**config.mk**
```make
export PLATFORM = ihp-sg13g2
export DESIGN_NAME = victim_swap_ctrl
export DESIGN_NICKNAME = d
export VERILOG_FILES = /design/src/rtl/victim_swap_ctrl_pkg.sv /design/src/rtl/victim_swap_ctrl_perf_cnt.sv /design/src/rtl/victim_swap_ctrl.sv
export SDC_FILE = /design/constraint.sdc
export NUM_CORES = 1
export LEC_CHECK = 0
export ABC_AREA = 1
export BUFFER_PORTS_ARGS = -buffer_cell sg13g2_buf_4
export CORE_MARGIN = 22
export CORE_UTILIZATION = 50
export DETAILED_ROUTE_END_ITERATION = 8
export PLACE_DENSITY_LB_ADDON = 0.08
export SYNTH_ARGS = -nofsm -noshare
export SYNTH_HDL_FRONTEND = slang
export SYNTH_SLANG_ARGS = --single-unit
```
**constraint.sdc**
```tcl
create_clock -name clk -period 1.3 [get_ports clk]
set_input_delay 0.26 -clock clk [delete_from_list [all_inputs] [get_ports clk]]
set_output_delay 0.26 -clock clk [all_outputs]
set_load 0.02 [all_outputs]
```
**src/rtl/victim_swap_ctrl_pkg.sv**
```systemverilog
// Shared cache definitions for the victim-swap controller: line and address
// widths, the controller state enum, the latched miss context and the
// victim hit qualification helper.
package victim_swap_ctrl_pkg;

    localparam int DCACHE_LINE_WIDTH = 64;
    localparam int VICTIM_ADDR_BITS  = 12;

    typedef enum logic [2:0] {
        IDLE    = 3'd0,
        LOOKUP  = 3'd1,
        CHECK   = 3'd2,
        MEM_REQ = 3'd3,
        EVICT   = 3'd4,
        RESP    = 3'd5
    } victim_swap_state_e;

    // Everything captured from the dcache when a miss is accepted.
    typedef struct packed {
        logic [VICTIM_ADDR_BITS-1:0]  miss_addr;
        logic                         evict_valid;
        logic [VICTIM_ADDR_BITS-1:0]  evict_addr;
        logic [DCACHE_LINE_WIDTH-1:0] evict_data;
    } victim_swap_ctx_t;

    // A registered victim hit only counts when it answers the address we asked for.
    function automatic logic victim_match(
        input logic                        hit,
        input logic [VICTIM_ADDR_BITS-1:0] hit_addr,
        input logic [VICTIM_ADDR_BITS-1:0] miss_addr
    );
        return hit && (hit_addr == miss_addr);
    endfunction

endpackage

```
**src/rtl/victim_swap_ctrl_perf_cnt.sv**
```systemverilog
// Saturating hit/miss counters for the victim-swap controller. Only built
// into the controller when VICTIM_SWAP_PERF_CNT_EN is defined. Counters
// clear on rst only; flushes leave them untouched.
module victim_swap_perf_cnt
    import victim_swap_ctrl_pkg::*;
#(
    parameter int CNT_WIDTH = 32
) (
    input  logic                 clk,
    input  logic                 rst,
    input  logic                 hit_inc_i,
    input  logic                 miss_inc_i,
    output logic [CNT_WIDTH-1:0] hit_cnt_o,
    output logic [CNT_WIDTH-1:0] miss_cnt_o
);

    logic [CNT_WIDTH-1:0] hit_cnt_q,  hit_cnt_d;
    logic [CNT_WIDTH-1:0] miss_cnt_q, miss_cnt_d;

    // Increment on request, sticking at all-ones.
    always_comb begin
        hit_cnt_d  = hit_cnt_q;
        miss_cnt_d = miss_cnt_q;
        if (hit_inc_i && (hit_cnt_q != '1)) begin
            hit_cnt_d = hit_cnt_q + CNT_WIDTH'(1);
        end
        if (miss_inc_i && (miss_cnt_q != '1)) begin
            miss_cnt_d = miss_cnt_q + CNT_WIDTH'(1);
        end
    end

    // Counter registers.
    always_ff @(posedge clk) begin
        if (rst) begin
            hit_cnt_q  <= '0;
            miss_cnt_q <= '0;
        end else begin
            hit_cnt_q  <= hit_cnt_d;
            miss_cnt_q <= miss_cnt_d;
        end
    end

    assign hit_cnt_o  = hit_cnt_q;
    assign miss_cnt_o = miss_cnt_q;

endmodule

```
**src/rtl/victim_swap_ctrl.sv**
```systemverilog
// Victim-swap controller: on a dcache miss, probe the victim cache, fall
// back to memory on a victim miss, write the evicted dcache line into the
// victim cache and return the refill line to the dcache.
// Optional feature macro: VICTIM_SWAP_PERF_CNT_EN adds saturating hit/miss
// counters (victim_hit_cnt_o / victim_miss_cnt_o).
//
// state   | meaning
// --------+-----------------------------------------------------------
// IDLE    | waiting for a miss request
// LOOKUP  | victim cache performing its registered read of the miss address
// CHECK   | qualify victim hit; hit -> EVICT, miss -> MEM_REQ
// MEM_REQ | memory line read outstanding (held until ack, even if aborted)
// EVICT   | write the displaced dcache line into the victim cache
// RESP    | one-cycle refill strobe back to the dcache
module victim_swap_ctrl
    import victim_swap_ctrl_pkg::*;
#(
    parameter int CNT_WIDTH = 32
) (
    input  logic                         clk,
    input  logic                         rst,
    input  logic                         flush_i,
    input  logic                         miss_req_i,
    input  logic [VICTIM_ADDR_BITS-1:0]  miss_addr_i,
    input  logic                         evict_valid_i,
    input  logic [VICTIM_ADDR_BITS-1:0]  evict_addr_i,
    input  logic [DCACHE_LINE_WIDTH-1:0] evict_data_i,
    output logic                         busy_o,
    output logic                         refill_valid_o,
    output logic [DCACHE_LINE_WIDTH-1:0] refill_data_o,
    output logic                         refill_from_victim_o,
    output logic [VICTIM_ADDR_BITS-1:0]  victim_addr_r_o,
    input  logic                         victim_hit_i,
    input  logic [VICTIM_ADDR_BITS-1:0]  victim_addr_i,
    input  logic [DCACHE_LINE_WIDTH-1:0] victim_data_i,
    output logic                         victim_wr_en_o,
    output logic [VICTIM_ADDR_BITS-1:0]  victim_addr_w_o,
    output logic [DCACHE_LINE_WIDTH-1:0] victim_data_o,
    output logic                         mem_req_o,
    output logic [VICTIM_ADDR_BITS-1:0]  mem_addr_o,
    input  logic                         mem_ack_i,
    input  logic [DCACHE_LINE_WIDTH-1:0] mem_data_i
`ifdef VICTIM_SWAP_PERF_CNT_EN
    ,
    output logic [CNT_WIDTH-1:0]         victim_hit_cnt_o,
    output logic [CNT_WIDTH-1:0]         victim_miss_cnt_o
`endif
);

    victim_swap_state_e           state_q, state_d;
    victim_swap_ctx_t             ctx_q, ctx_d;
    logic                         abort_q, abort_d;
    logic [DCACHE_LINE_WIDTH-1:0] refill_buf_q, refill_buf_d;
    logic                         from_victim_q, from_victim_d;

    // Next-state and datapath capture.
    always_comb begin
        state_d       = state_q;
        ctx_d         = ctx_q;
        abort_d       = abort_q;
        refill_buf_d  = refill_buf_q;
        from_victim_d = from_victim_q;

        case (state_q)
            IDLE: begin
                abort_d = 1'b0;
                // flush wins over a simultaneous request
                if (miss_req_i && !flush_i) begin
                    ctx_d.miss_addr   = miss_addr_i;
                    ctx_d.evict_valid = evict_valid_i;
                    ctx_d.evict_addr  = evict_addr_i;
                    ctx_d.evict_data  = evict_data_i;
                    state_d           = LOOKUP;
                end
            end
            LOOKUP: begin
                state_d = flush_i ? IDLE : CHECK;
            end
            CHECK: begin
                if (flush_i) begin
                    state_d = IDLE;
                end else if (victim_match(victim_hit_i, victim_addr_i, ctx_q.miss_addr)) begin
                    refill_buf_d  = victim_data_i;
                    from_victim_d = 1'b1;
                    state_d       = EVICT;
                end else begin
                    state_d = MEM_REQ;
                end
            end
            MEM_REQ: begin
                // The memory read cannot be cancelled, so a flush only marks
                // the transaction as dead and we drain the ack.
                if (flush_i) begin
                    abort_d = 1'b1;
                end
                if (mem_ack_i) begin
                    if (abort_q || flush_i) begin
                        abort_d = 1'b0;
                        state_d = IDLE;
                    end else begin
                        refill_buf_d  = mem_data_i;
                        from_victim_d = 1'b0;
                        state_d       = EVICT;
                    end
                end
            end
            EVICT: begin
                state_d = flush_i ? IDLE : RESP;
            end
            RESP: begin
                state_d = IDLE;
            end
            default: begin
                state_d = IDLE;
            end
        endcase
    end

    // State and datapath registers.
    always_ff @(posedge clk) begin
        if (rst) begin
            state_q       <= IDLE;
            ctx_q         <= '0;
            abort_q       <= 1'b0;
            refill_buf_q  <= '0;
            from_victim_q <= 1'b0;
        end else begin
            state_q       <= state_d;
            ctx_q         <= ctx_d;
            abort_q       <= abort_d;
            refill_buf_q  <= refill_buf_d;
            from_victim_q <= from_victim_d;
        end
    end

    // Output decode; a flush in EVICT/RESP suppresses that cycle's strobe.
    always_comb begin
        busy_o               = (state_q != IDLE);
        victim_addr_r_o      = '0;
        mem_req_o            = 1'b0;
        mem_addr_o           = '0;
        victim_wr_en_o       = 1'b0;
        victim_addr_w_o      = '0;
        victim_data_o        = '0;
        refill_valid_o       = 1'b0;
        refill_data_o        = refill_buf_q;
        refill_from_victim_o = 1'b0;

        if ((state_q == LOOKUP) || (state_q == CHECK)) begin
            victim_addr_r_o = ctx_q.miss_addr;
        end
        if (state_q == MEM_REQ) begin
            mem_req_o  = 1'b1;
            mem_addr_o = ctx_q.miss_addr;
        end
        if ((state_q == EVICT) && ctx_q.evict_valid && !flush_i) begin
            victim_wr_en_o  = 1'b1;
            victim_addr_w_o = ctx_q.evict_addr;
            victim_data_o   = ctx_q.evict_data;
        end
        if ((state_q == RESP) && !flush_i) begin
            refill_valid_o       = 1'b1;
            refill_from_victim_o = from_victim_q;
        end
    end

`ifdef VICTIM_SWAP_PERF_CNT_EN
    logic hit_inc;
    logic miss_inc;

    assign hit_inc  = (state_q == CHECK) && (state_d == EVICT);
    assign miss_inc = (state_q == CHECK) && (state_d == MEM_REQ);

    victim_swap_perf_cnt #(
        .CNT_WIDTH (CNT_WIDTH)
    ) u_perf_cnt (
        .clk        (clk),
        .rst        (rst),
        .hit_inc_i  (hit_inc),
        .miss_inc_i (miss_inc),
        .hit_cnt_o  (victim_hit_cnt_o),
        .miss_cnt_o (victim_miss_cnt_o)
    );
`else
    // CNT_WIDTH only sizes the counters; keep it referenced in the counter-less build.
    logic unused_cnt_width;
    assign unused_cnt_width = ^CNT_WIDTH;
`endif

endmodule

```
# After elaboration in Yosys (flattened, before gate mapping)

Index checks and enable logic that the tools add are counted.

Equal/unequal tests: 11
Divide/modulo/power cells: 0
Multiplexer cells: 30
Bitwise gates (word level): 0
Multiply operators: 0
Add/sub/neg operators: 0
Reductions and logical operators: 15
$lt $le $gt $ge: 0
Shifts and indexed selects: 0

Operators with widths:

| cell                                                             | number |
|---|---|
| 64-bit two-way mux                                               | 5 |
| 64-bit one-hot mux with 2 select lines                           | 1 |
| 12-bit two-way mux                                               | 3 |
| 3-bit two-way mux                                                | 6 |
| 3-bit one-hot mux with 5 select lines                            | 1 |
| 12-bit == test                                                   | 1 |
| 1-bit two-way mux                                                | 11 |
| 2-bit != test (second input constant)                            | 5 |
| 3-bit by 2-bit == test with 1-bit output (second input constant) | 2 |
| 3-bit == test (second input constant)                            | 2 |
| 1-bit logical AND                                                | 5 |
| 5-bit AND reduction                                              | 1 |
| 1-bit one-hot mux with 2 select lines                            | 2 |
| 2-bit AND reduction                                              | 2 |
| 2-bit nonzero test                                               | 2 |
| 3-bit by 1-bit == test with 1-bit output (second input constant) | 1 |
| 3-bit zero test                                                  | 1 |
| 3-bit nonzero test                                               | 1 |
| 1-bit logical OR                                                 | 2 |
| 2-bit two-way mux                                                | 1 |
| 1-bit zero test                                                  | 1 |

Latch bits: 0
Bits of input ports: 235
Memories: 0
Memory bits (read-only): 0
Output and inout port bits: 169
RAM bits: 0
Logic and storage cells: 64
Bits in registers: 158

# Logic depth before layout (Yosys ltp)

Gate-level depths: netlist (run 1).

Word-level depth: 5
Gate-level depth with buffers: 13
Gate-level depth less buffers: 12

# Least setup slack after synthesis (run 1)

OpenSTA, ideal clock, no wires.

Kind: input -> output
Start point: in flush_i
End point: out victim_addr_w_o[0]
Path slack: 0.046 ns
Stages: 8
Buffers on the path: 3
Required time: 1.040 ns
Arrival: 0.994 ns
Cells stage by stage: inv_1 -> nand3_1 -> nor2_1 -> nand2_1 -> buf_1 -> buf_4 -> buf_2 -> nor2_1

Word-level cells in the longest chain between the ends: 3

RTL lines:

| what               | line                    | text |
|---|---|---|
| from (decl)        | victim_swap_ctrl.sv:22  | `input logic flush_i,` |
| 1-bit zero test    | victim_swap_ctrl.sv:156 | `if ((state_q == EVICT) && ctx_q.evict_valid && !flush_i) begin` |
| 1-bit logical AND  | victim_swap_ctrl.sv:156 |  |
| 12-bit two-way mux | victim_swap_ctrl.sv:156 |  |
| to (decl)          | victim_swap_ctrl.sv:37  | `output logic [VICTIM_ADDR_BITS-1:0] victim_addr_w_o,` |

Every way passes these cells.

# Worst setup path in the final report (run 1)

Start point: reg state_q[1]
End point: out victim_addr_w_o[10]

Word-level cells in the longest chain between the ends: 4

RTL lines:

| what                            | line                    | text |
|---|---|---|
| from (decl)                     | victim_swap_ctrl.sv:50  | `victim_swap_state_e state_q, state_d;` |
| from (signal assigned)          | victim_swap_ctrl.sv:128 | `state_q <= state_d;` |
| 3-bit == test                   | victim_swap_ctrl.sv:156 |  |
| 1-bit logical AND (2 in series) | victim_swap_ctrl.sv:156 |  |
| 12-bit two-way mux              | victim_swap_ctrl.sv:156 |  |

Every way passes these cells.

==> metrics.md, run 1 <==
| Metric | Value |
|---|---|
| Outcome | `finished, violations left` |
| Failing checks | `max-fanout violations, negative setup slack` |
| Die area | `0.0495 mm^2` |
| Dominant cells by area after synthesis | `dfrbpq_1 (49%), a21oi_1 (8.9%), nor2_2 (8.1%)` |
| Hpwl dp | `38000 um` |
| Register area share after synthesis | `48.6%` |
| Drt pass-1 iters | `5` |
| First-pass GRT wire length | `76000 um` |
| RSZ-0062 raised after global routing | `yes` |
| Initial antenna violation count | `0` |
| Sequential share of power | `48.3%` |
| CP Capture Type | `output pin` |
| Syn Area/Cell | `14.7 um^2` |
| GR Util All Layers | `13.8%` |
| Die width | `222 um` |
| Starting DRT DRC Count | `969` |
| Clock Sinks | `158` |
| Share of layout cells above drive strength 1 | `47.5%` |
| Post-Synthesis Cells | `1082` |
| Final min period | `1.62 ns` |
| TritonCTS clock tree | `built` |
| Leak | `582 nW` |
| Warnings, synthesis | `1` |
| Core area | `0.0316 mm^2` |
| Crit-path max FO | `8` |
| Worst skew pair latency | `0.38 ns` |
| R2R cell count | `14` |
| WL final | `61200 um` |
| Clock power share | `36.4%` |
| Post-DR wirelength/cell | `33.1 um` |
| # setup viols final | `176` |
| GR Util Metal2 | `36.6%` |
| CTS root buffer | `buf_8` |
| DRT antenna net count | `0` |
| Area grow syn2layout | `81.4%` |
| DRC viols | `0` |
| Hold_ws | `0.0554 ns` |
| Synth cell types | `27` |
| Longest Clk Path Bufs | `3` |
| Vias per cell | `5.77` |
| Max VDD drop | `7.12 mV` |
| Synth Flop Type | `dfrbpq_1` |
| Slew headroom | `91.1%` |
| Antenna Cells | `0` |
| Slack of the critical path | `-0.315 ns` |
| Vias | `10663` |
| Vias in the first global route | `10024` |
| Most frequent cell after synthesis | `dfrbpq_1` |
| WP data required | `1.04 ns` |
| Cell Pwr Density | `515 mW/mm^2` |
| Site Rows | `47` |
| Crit Path Category | `flop to output pin` |
| Yosys reg bits | `158` |
| GR Util Metal4 | `0.971%` |
| Worst-Margin Slew | `0.223 ns` |
| Fill cells | `761` |
| Routing usage on Metal3 | `19.9%` |
| Largest net degree at the start of global routing | `17` |
| Sw Ratio | `20.6%` |
| Post-synth top area cell | `dfrbpq_1` |
| Fin. max-slew vios | `0` |
| Final layout net count | `2083` |
| Routability cong. | `0.606` |
| Hold depth | `2` |
| Min-Delay Path Class | `primary input to flop` |
| # Taps | `0` |
| Num CTS Buffers | `49` |
| Port Buffers | `403` |
| Final Hold Vio Count | `0` |
| Internal | `0.0118 W` |
| Fin util | `91.3%` |
| Worst-case clock skew | `0.0109 ns` |
| H-tree Lvls | `5` |
| Crit path launch type | `flop` |
| CP Data Arrival Time | `1.36 ns` |
| Period utilization | `124%` |
| Max-fanout violation count | `1` |
| DIE HEIGHT | `222 um` |
| Total power | `0.0149 W` |
| Grt ovf | `0` |
| Peak Freq | `619 MHz` |
| Starting density of the core | `50.3%` |
| GR peak layer | `Metal2` |
| I/O Pins | `404` |
| Net Switching | `0.00306 W` |
| Clock transition at the registers of the reported paths | `0.03 ns` |
| Area share of the largest cell type after synthesis | `48.6%` |
| Synth Cell Area | `0.0159 mm^2` |
| Synth top cells by count | `dfrbpq_1 (158), a21oi_1 (156), nor2_1 (130), nor2_2 (119), inv_1 (92)` |
| Combinational share of power | `15.3%` |
| Number of max-cap violations | `0` |
==> state kept, by name, indices dropped and copies added, names as in the netlist <==
name / count
abort_q: 1
ctx_q: 89
from_victim_q: 1
refill_data_o: 64
state_q: 3
==> power groups by stage <==
| stage | logic [W] | clock network (W) | registers [W] |
|---|---|---|---|
| final | 0.00227 | 0.00542 | 0.00719 |
| after global routing | 0.00242 | 0.00564 | 0.00720 |
| after CTS | 0.00200 | 0.00530 | 0.00717 |
| after detailed placement | 0.00173 | 0 | 0.00721 |
| after global placement | 0.00169 | 0 | 0.00720 |
| after floorplan | 0.000858 | 0 | 0.00722 |
==> metrics by stage <==
stage | setup WS (ns) | setup TNS [ns] | instance area [um^2] | std cells
2_1_floorplan | 0.0458 | 0 | 17100 | 1239
3_3_place_gp | -0.121 | -9.77 | 23700 | 1729
3_5_place_dp | -0.413 | -13.90 | 23700 | 1732
4_1_cts | -0.283 | -31.21 | 27900 | 1835
5_1_grt | -0.399 | -53.89 | 28900 | 1848
6_report | -0.315 | -41.84 | 28900 | 1848
==> critical path: stages (launching register included) <==
cell,delay (ns)
dfrbpq_2,0.19
inv_4,0.03
nand3_1,0.12
nor2_2,0.10
nand2_2,0.07
buf_8,0.11
buf_16,0.09
buf_16,0.08
nor2_2,0.09
buf_8,0.10
==> area by class of cell <==
class | count | area, um^2 | area share, %
tie | 158 | 1150 | 3.97
multi-input combinational | 736 | 7050 | 24.4
timing repair buffer | 641 | 10800 | 37.4
clock buffer | 49 | 1500 | 5.21
clock inverter | 2 | 10.9 | 0.0377
inverter | 104 | 633 | 2.19
sequential | 158 | 7750 | 26.8
==> timing repair <==
action,CTS,global route
cloned,0,0
setup endpoints to repair,144,225
setup buffers,55,30
hold buffers,0,0
gates resized for setup,300,121
pin swaps,65,62
==> routing by layer <==
metal	up-vias	part of all wire, %	wire [um]
Metal5	-	0.064	39
Metal4	2	8.4	5130
Metal3	595	39	23800
Metal2	5096	53	32200
Metal1	4970	-	-
==> path summary, 6_finish.rpt <==
path | slack, ns | end | start
min | 0.06 | abort_q$_SDFFE_PP0P_ | rst
min reg2reg | 0.30 | refill_data_o[53]$_SDFFE_PP0P_ | refill_data_o[53]$_SDFFE_PP0P_
max reg2reg | -0.26 | refill_data_o[21]$_SDFFE_PP0P_ | state_q[1]$_SDFFE_PP0P_
max | -0.32 | victim_addr_w_o[10] | state_q[1]$_SDFFE_PP0P_
==> logic make-up (layout without fill, tap and decap cells) <==
kind of cell,after synthesis,count (layout),share of synthesized area [%]
AOI/OAI and AO/OA,248,248,14.1
xor gates and xnor gates,3,3,0.273
buffers and inverters,187,796,10.2
DFF,158,158,48.6
other,1,158,0.0456
and+or+nand+nor,485,485,26.8
==> cell usage in the layout, fill, tap and decap left out, drive strengths merged <==
| cell type | netlist | final |
|---|---|---|
| a21oi | 156 | 156 |
| a22oi | 1 | 1 |
| and2 | 2 | 2 |
| buf | 83 | 690 |
| dfrbpq | 158 | 158 |
| inv | 104 | 106 |
| nand2 | 88 | 88 |
| nand2b | 4 | 4 |
| nand3 | 69 | 69 |
| nor2 | 249 | 249 |
| nor2b | 68 | 68 |
| nor3 | 5 | 5 |
| o21ai | 91 | 91 |
| tiehi | 1 | 158 |
| xnor2 | 1 | 1 |
| xor2 | 2 | 2 |
(Power assumes the default switching activity.)
==> run 2: changes to the inputs <==
--- a/config.mk
+++ b/config.mk
@@ -7,6 +7,7 @@
 export LEC_CHECK = 0
 export ABC_AREA = 1
 export BUFFER_PORTS_ARGS = -buffer_cell sg13g2_buf_4
+export CAP_MARGIN = 20
 export CORE_MARGIN = 22
 export CORE_UTILIZATION = 50
 export DETAILED_ROUTE_END_ITERATION = 8
==> constraint.sdc (replaced) <==
create_clock -name clk -period 1.3 [get_ports clk]
set_input_delay 0.26 -clock clk [delete_from_list [all_inputs] [get_ports clk]]
set_output_delay 0.26 -clock clk [all_outputs]
set_load 0.05 [all_outputs]
==> run 2 against run 1 <==
  * Worst hold slack worse by 0.027 ns
  * First-iteration DRC count decreased by 19%
  * Critical path depth did not move
  * Fmax shrank 1.2%
  * The flow still finishes with violations (max-fanout violations, negative setup slack)
  * Die area unchanged
  * Sequential share of layout area is 0.36 points higher
  * Highest routed layer unchanged
  * Sequential cell count unchanged
  * Critical path type unchanged
  * Clock skew up 0.0013 ns
  * Power up 1.4%
==> metrics.md, run 2 (same netlist as run 1, synthesis figures left out) <==
| Metric | Value |
|---|---|
| Max VDD drop | `7.26 mV (was 7.12 mV)` |
| Post-DR wirelength/cell | `32.3 um (was 33.1 um)` |
| HP Start | `rst (unchanged)` |
| Metal2 wire length | `32000 um (was 32200 um)` |
| Reg2Reg Capture Point | `refill_data_o[7]$_SDFFE_PP0P_ (was refill_data_o[21]$_SDFFE_PP0P_)` |
| Share of layout cells above drive strength 1 | `47.1% (was 47.5%)` |
| CP Data Arrival Time | `1.38 ns (was 1.36 ns)` |
| Most common cell on crit path | `buf_8` |
| WP data required | `1.04 ns (about the same)` |
| Final min period | `1.64 ns (was 1.62 ns)` |
| Grt ovf | `0 (unchanged)` |
| Fin. max-slew vios | `0 (unchanged)` |
| Slew headroom | `91.0% (was 91.1%)` |
| CTS root buffer | `buf_8 (unchanged)` |
| Cts hold-fix bufs | `0 (unchanged)` |
| Worst skew pair latency | `0.38 ns (about the same)` |
| Crit-path max FO | `7 (was 8)` |
| Vias in the first global route | `9834 (was 10024)` |
| Number of max-cap violations | `0 (unchanged)` |
| DRT antenna net count | `0 (unchanged)` |
| Period utilization | `126% (was 124%)` |
| Final layout net count | `2066 (was 2083)` |
| Critical-path cell list | `inv_4, nand3_1, nor2_2, nand2_2, buf_8, buf_8, buf_8, nor2_2, buf_8 (was inv_4, nand3_1, nor2_2, nand2_2, buf_8, buf_16, buf_16, nor2_2, buf_8)` |
| Total power | `0.0151 W (was 0.0149 W)` |
| Vias | `10492 (was 10663)` |
| Hold worst-path end | `from_victim_q$_SDFFE_PP0P_ (was abort_q$_SDFFE_PP0P_)` |
| Antenna Cells | `0 (unchanged)` |
| Routed wl Metal4 | `3880 um (was 5130 um)` |
| FF-to-FF setup slack | `-0.26 ns (about the same)` |
| # setup viols final | `217 (was 176)` |
| Core area | `0.0316 mm^2 (unchanged)` |
| Outcome | `finished, violations left (unchanged)` |
| First-pass GRT wire length | `74300 um (was 76000 um)` |
| Fin cells | `1831 (was 1848)` |
| DR top layer | `Metal5 (unchanged)` |
| Num CTS Buffers | `49 (unchanged)` |
| RSZ-0062 raised after global routing | `yes (unchanged)` |
| Die area | `0.0495 mm^2 (unchanged)` |
| Clock Sinks | `158 (unchanged)` |
| Largest net degree at the start of global routing | `17 (unchanged)` |
| Crit path launch type | `flop (unchanged)` |
| Crit Path Category | `flop to output pin (unchanged)` |
| CP Capture Type | `output pin (unchanged)` |
| Post-Place Cells | `1737 (was 1732)` |
| Crit path max-delay family | `buffers and inverters (unchanged)` |
| Starting density of the core | `50.3% (unchanged)` |
| Clock transition at the registers of the reported paths | `0.03 ns (about the same)` |
| Max-fanout violation count | `1 (unchanged)` |
| Slack of the critical path | `-0.336 ns (was -0.315 ns)` |
| DRC viols | `0 (unchanged)` |
| Vias per cell | `5.73 (was 5.77)` |
| I/O Pins | `404 (unchanged)` |
| Worst-Margin Slew | `0.226 ns (was 0.223 ns)` |
| Largest stage delay on the critical path | `0.19 ns (about the same)` |
| Worst path bufs/invs | `5 (unchanged)` |
| R2R cell count | `13 (was 14)` |
| Site Rows | `47 (unchanged)` |
| Initial antenna violation count | `0 (unchanged)` |
| Max reg flops | `89 (unchanged)` |
| WL Metal3 | `23200 um (was 23800 um)` |
| RR Startpoint | `state_q[1]$_SDFFE_PP0P_ (unchanged)` |
| CP max stage cell | `dfrbpq_2 (unchanged)` |
| Cell Pwr Density | `529 mW/mm^2 (was 515 mW/mm^2)` |
| Drt pass-1 iters | `5 (unchanged)` |
| Min-Delay Path Class | `primary input to flop (unchanged)` |
| Leak | `596 nW (was 582 nW)` |
| Die width | `222 um (unchanged)` |
| Worst-case clock skew | `0.0122 ns (was 0.0109 ns)` |
| GR Util All Layers | `13.5% (was 13.8%)` |
| Area grow syn2layout | `78.9% (was 81.4%)` |
| Routability cong. | `0.605 (was 0.606)` |
| Starting DRT DRC Count | `787 (was 969)` |
| Longest Clk Path Bufs | `3 (unchanged)` |
| WL final | `59100 um (was 61200 um)` |
| Hpwl dp | `37800 um (was 38000 um)` |
| DIE HEIGHT | `222 um (unchanged)` |
| Peak Freq | `611 MHz (was 619 MHz)` |
| Final Hold Vio Count | `0 (unchanged)` |
| Largest Register | `ctx_q (unchanged)` |
| TritonCTS clock tree | `built (unchanged)` |
| # Taps | `0 (unchanged)` |
| Most common cell after layout, fill and taps aside | `buf_4 (unchanged)` |
| Fin Setup TNS | `-43.01 ns (was -41.84 ns)` |
| Port Buffers | `403 (unchanged)` |
| Failing checks | `max-fanout violations, negative setup slack (unchanged)` |
| Leading cell types in the layout, fill and taps excluded | `buf_4 (312), nor2_2 (227), buf_8 (204), tiehi (158), dfrbpq_1 (155) (was buf_4 (318), nor2_2 (233), buf_8 (189), tiehi (158), dfrbpq_1 (153))` |
| H-tree Lvls | `5 (unchanged)` |
| Hold depth | `2 (unchanged)` |
==> run 2: changes by cell type in the layout (fill, tap and decap cells not counted), moves of 3 or more <==
cell	before	now
buf_2	42	33
buf_4	318	312
inv_2	9	12
nor2_1	16	22
buf_1	93	88
a21oi_1	149	143
nor2_2	233	227
buf_16	48	36
a21oi_2	7	13
inv_4	7	4
buf_8	189	204
==> run 2: timing repair <==
action,in CTS,in global routing
setup buffers,47,15
pin swaps,45,49
setup endpoints to repair,151,230
gates cloned,0,0
gates resized for setup,275,107
endpoints found under the hold margin,0,0
==> run 2: worst max path at each step <==
stage	start	end	slack, ns	depth (start not counted)
after global routing	state_q[1]$_SDFFE_PP0P_	victim_data_o[5]	-0.41	9
final	state_q[1]$_SDFFE_PP0P_	victim_data_o[47]	-0.34	9
after detailed placement	victim_addr_i[6]	refill_data_o[52]$_SDFFE_PP0P_	-0.14	13
after floorplan	flush_i	victim_addr_w_o[0]	-0.13	8
after global placement	flush_i	victim_data_o[23]	-0.10	10
after CTS	state_q[1]$_SDFFE_PP0P_	victim_data_o[42]	-0.28	9
==> run 2: cell type report <==
| cell class | count | area [um^2] |
|---|---|---|
| repair buffers | 624 | 10400 |
| flip-flops and latches | 158 | 7750 |
| multi-input cells | 736 | 7060 |
| fillers | 820 | 3140 |
| clock buffers | 49 | 1500 |
| tie cells | 158 | 1150 |
| inverters | 104 | 622 |
| clock inverters | 2 | 10.9 |
==> run 2: through the flow <==
step                cell area [um^2]  worst slack [ns]  util (%)  hold WS [ns]
detailed placement             24000            -0.145      75.9         0.282
global placement               24000            -0.103      75.8         0.280
finish                         28500            -0.336      90.1        0.0280
floorplan                      17100            -0.129         -         0.266
CTS                            27700            -0.284      87.7        0.0134
global route                   28500            -0.411      90.1       -0.0245
==> run 2: power breakdown <==
part           internal [W]  switching [W]
clock network       0.00365        0.00174
logic               0.00121        0.00131
registers           0.00706       0.000110
total                0.0119        0.00316
==> run 2: per-layer routing <==
metal | GRT usage [%] | vias up
Metal3 | 19.4 | 524
Metal4 | 0.690 | 6
Metal2 | 36.0 | 5037
Metal1 | - | 4925
Metal5 | 0 | -
==> run 2: worst reg2reg max path, stage delays in order (launching register included) <==
cell and delay [ns]:
dfrbpq_2 0.20, buf_1 0.10, buf_8 0.08, nand3_1 0.10
buf_2 0.11, nor2_2 0.09, nand3_1 0.19, nand2_2 0.11
nand2_2 0.12, inv_8 0.07, buf_16 0.09, buf_16 0.07
nor2_2 0.04, nor2_2 0.06
==> run 3: changes to the inputs <==
--- a/config.mk
+++ b/config.mk
@@ -9,9 +9,10 @@
 export BUFFER_PORTS_ARGS = -buffer_cell sg13g2_buf_4
 export CAP_MARGIN = 20
 export CORE_MARGIN = 22
-export CORE_UTILIZATION = 50
+export CORE_UTILIZATION = 45
 export DETAILED_ROUTE_END_ITERATION = 8
 export PLACE_DENSITY_LB_ADDON = 0.08
+export RECOVER_POWER = 50
 export SYNTH_ARGS = -nofsm -noshare
 export SYNTH_HDL_FRONTEND = slang
 export SYNTH_SLANG_ARGS = --single-unit
==> constraint.sdc (replaced) <==
create_clock -name clk -period 1.5 [get_ports clk]
set_input_delay 0.3 -clock clk [delete_from_list [all_inputs] [get_ports clk]]
set_output_delay 0.3 -clock clk [all_outputs]
set_load 0.05 [all_outputs]
==> run 3 against run 2 <==
  * The flow still finishes with violations (max-fanout violations, negative setup slack)
  * Count of clock-buffer cells in the layout did not move
  * Final cell count fell by 2.7%
  * Utilization fell by 14 points
  * Critical endpoint is now victim_data_o[38]
  * First-iteration DRC count fell by 35%
  * Final area fell by 7.3%
  * Power fell by 17%
  * Largest cell class unchanged
  * Register-to-register slack improved by 0.22 ns
  * Wire length fell by 19%
  * Die area rose by 8.9%
  * Sequential cell count did not move
  * Clock skew fell by 0.0052 ns
  * Sequential power fell by 14%
==> metrics.md, run 3 (same netlist as run 1, synthesis figures left out) <==
| Metric | Value |
|---|---|
| # setup viols final | `120 (was 217)` |
| FF-to-FF setup slack | `-0.04 ns (was -0.26 ns)` |
| CP Capture Type | `output pin (unchanged)` |
| Final Hold Vio Count | `0 (unchanged)` |
| CP Data Arrival Time | `1.35 ns (was 1.38 ns)` |
| Max VDD drop | `7.38 mV (was 7.26 mV)` |
| TritonCTS clock tree | `built (unchanged)` |
| DRC viols | `0 (unchanged)` |
| Largest Register | `ctx_q (unchanged)` |
| Slew headroom | `89.0% (was 91.0%)` |
| DRT antenna net count | `0 (unchanged)` |
| Num CTS Buffers | `49 (unchanged)` |
| Vias per cell | `5.07 (was 5.73)` |
| RSZ-0062 raised after global routing | `yes (unchanged)` |
| Leak | `796 nW (was 596 nW)` |
| Max reg flops | `89 (unchanged)` |
| Antenna Cells | `0 (unchanged)` |
| Starting density of the core | `45.8% (was 50.3%)` |
| Clock transition at the registers of the reported paths | `0.03 ns (about the same)` |
| Routability cong. | `0.611 (was 0.605)` |
| Most common cell after layout, fill and taps aside | `buf_4 (unchanged)` |
| Fin util | `76.0% (was 90.1%)` |
| Reg2Reg Capture Point | `refill_data_o[35]$_SDFFE_PP0P_ (was refill_data_o[7]$_SDFFE_PP0P_)` |
| Period utilization | `110%` |
| Initial antenna violation count | `0 (unchanged)` |
| I/O Pins | `404 (unchanged)` |
| Final min period | `1.65 ns` |
| Multi-input gate area | `0.00691 mm^2 (was 0.00706 mm^2)` |
| Final layout net count | `2017 (was 2066)` |
| Crit-path max FO | `8 (was 7)` |
| Hold_ws | `0.0759 ns (was 0.0280 ns)` |
| Min-Delay Path Class | `primary input to flop (unchanged)` |
| WP data required | `1.20 ns (was 1.04 ns)` |
| Metal2 wire length | `26300 um (was 32000 um)` |
| Fill cells | `1500 (was 820)` |
| CTS root buffer | `buf_8 (unchanged)` |
| R2R cell count | `12 (was 13)` |
| Number of max-cap violations | `0 (unchanged)` |
| Die area | `0.0539 mm^2 (was 0.0495 mm^2)` |
| Site Rows | `49 (was 47)` |
| Outcome | `finished, violations left (unchanged)` |
| CP Capture Point | `victim_data_o[38] (was victim_data_o[47])` |
| H-tree Lvls | `5 (unchanged)` |
| Critical path origin | `state_q[1]$_SDFFE_PP0P_ (unchanged)` |
| Share of layout cells above drive strength 1 | `38.9% (was 47.1%)` |
| Vias in the first global route | `9181 (was 9834)` |
| First-pass GRT wire length | `68900 um (was 74300 um)` |
| Fin. max-slew vios | `0 (unchanged)` |
| # Taps | `0 (unchanged)` |
| Vias | `9037 (was 10492)` |
| Post-DR wirelength/cell | `26.7 um (was 32.3 um)` |
| RR Startpoint | `state_q[1]$_SDFFE_PP0P_ (unchanged)` |
| Clock Sinks | `158 (unchanged)` |
| Peak Freq | `607 MHz` |
| Worst-Margin Slew | `0.276 ns (was 0.226 ns)` |
| Die width | `232 um (was 222 um)` |
| Area grow syn2layout | `65.8% (was 78.9%)` |
| Routed wl Metal4 | `1220 um (was 3880 um)` |
| Worst-case clock skew | `0.00706 ns (was 0.0122 ns)` |
| Drt pass-1 iters | `4 (was 5)` |
| Hpwl dp | `37300 um (was 37800 um)` |
| DIE HEIGHT | `232 um (was 222 um)` |
| GR Util All Layers | `11.3% (was 13.5%)` |
| Port Buffers | `403 (unchanged)` |
| WL Metal3 | `20100 um (was 23200 um)` |
| Grt ovf | `0 (unchanged)` |
| Longest Clk Path Bufs | `3 (unchanged)` |
| Slack of the critical path | `-0.146 ns (was -0.336 ns)` |
| Max-fanout violation count | `1 (unchanged)` |
| Sequential Area | `0.00775 mm^2 (unchanged)` |
| Failing checks | `max-fanout violations, negative setup slack (unchanged)` |
| Placed Area | `0.0234 mm^2 (was 0.0240 mm^2)` |
| Worst skew pair latency | `0.37 ns (was 0.38 ns)` |
| Core area | `0.0348 mm^2 (was 0.0316 mm^2)` |
| WL final | `47600 um (was 59100 um)` |
| Fin area | `0.0264 mm^2 (was 0.0285 mm^2)` |
| Crit Path Category | `flop to output pin (unchanged)` |
| Cts hold-fix bufs | `0 (unchanged)` |
| Starting DRT DRC Count | `510 (was 787)` |
| Leading cell types in the layout, fill and taps excluded | `buf_4 (251), nor2_2 (213), buf_1 (173), tiehi (158) (was buf_4 (312), nor2_2 (227), buf_8 (204), tiehi (158), dfrbpq_1 (155))` |
| Crit path launch type | `flop (unchanged)` |
| Cell Pwr Density | `472 mW/mm^2 (was 529 mW/mm^2)` |
| Largest net degree at the start of global routing | `17 (unchanged)` |
## run 3: cell types whose count changed in the layout (fill, tap and decap cells not counted), sizes merged
cell	before	now
buf	673	624
## run 3: repair_timing
item / CTS / global route
setup buffers: 10 / 10
pin swaps: 16 / 20
setup endpoints to repair: 95 / 134
endpoints found under the hold margin: 0 / 0
gates resized for setup: 200 / 65
## run 3: metal layers
metal | global-route usage (%) | part of all wire (%) | vias to the layer above
Metal5 | 0 | 0 | -
Metal3 | 17.1 | 42 | 188
Metal2 | 29.4 | 55 | 4031
Metal1 | - | - | 4818
Metal4 | 0.203 | 2.6 | 0
## run 3: report_power, final
group	switching (W)	internal (W)
combinational	0.000941	0.000738
clock	0.00142	0.00316
sequential	0.0000803	0.00612
## run 3: layout make-up
class | count | area share [%]
timing repair buffer | 575 | 32.1
sequential | 158 | 29.3
multi-input combinational | 736 | 26.2
clock buffer | 49 | 5.69
tie | 158 | 4.34
inverter | 104 | 2.33
clock inverter | 2 | 0.0412
## run 3: metrics by stage
step | total power [W] | worst slack, ns | cells | setup TNS, ns
after floorplan | 0.00710 | -0.00869 | 1239 | -0.251
after global placement | 0.00778 | 0.00515 | 1712 | 0
after detailed placement | 0.00781 | -0.0214 | 1712 | -0.131
after CTS | 0.0125 | -0.149 | 1773 | -8.86
after global routing | 0.0129 | -0.250 | 1782 | -23.39
final | 0.0125 | -0.146 | 1782 | -9.05
## run 3: worst min-delay path by stage
stage                                       from                    endpoint  slack (ns)  depth (start not counted)
after floorplan           ctx_q[76]$_SDFFE_PP0P_      ctx_q[76]$_SDFFE_PP0P_        0.27                          2
after global placement    ctx_q[54]$_SDFFE_PP0P_      ctx_q[54]$_SDFFE_PP0P_        0.28                          2
after detailed placement   ctx_q[0]$_SDFFE_PP0P_       ctx_q[0]$_SDFFE_PP0P_        0.28                          2
after CTS                                    rst  from_victim_q$_SDFFE_PP0P_        0.04                          2
after global routing                         rst        abort_q$_SDFFE_PP0P_        0.05                          2
final                                        rst  from_victim_q$_SDFFE_PP0P_        0.08                          2
## run 3: worst max-delay path, stage by stage (launching register included)
cell and delay [ns]:
dfrbpq_2 0.19, inv_4 0.03, nand3_1 0.12, nor2_2 0.09, nand2_2 0.06, buf_8 0.11
buf_8 0.10, buf_2 0.09, nor2_2 0.07, buf_8 0.10
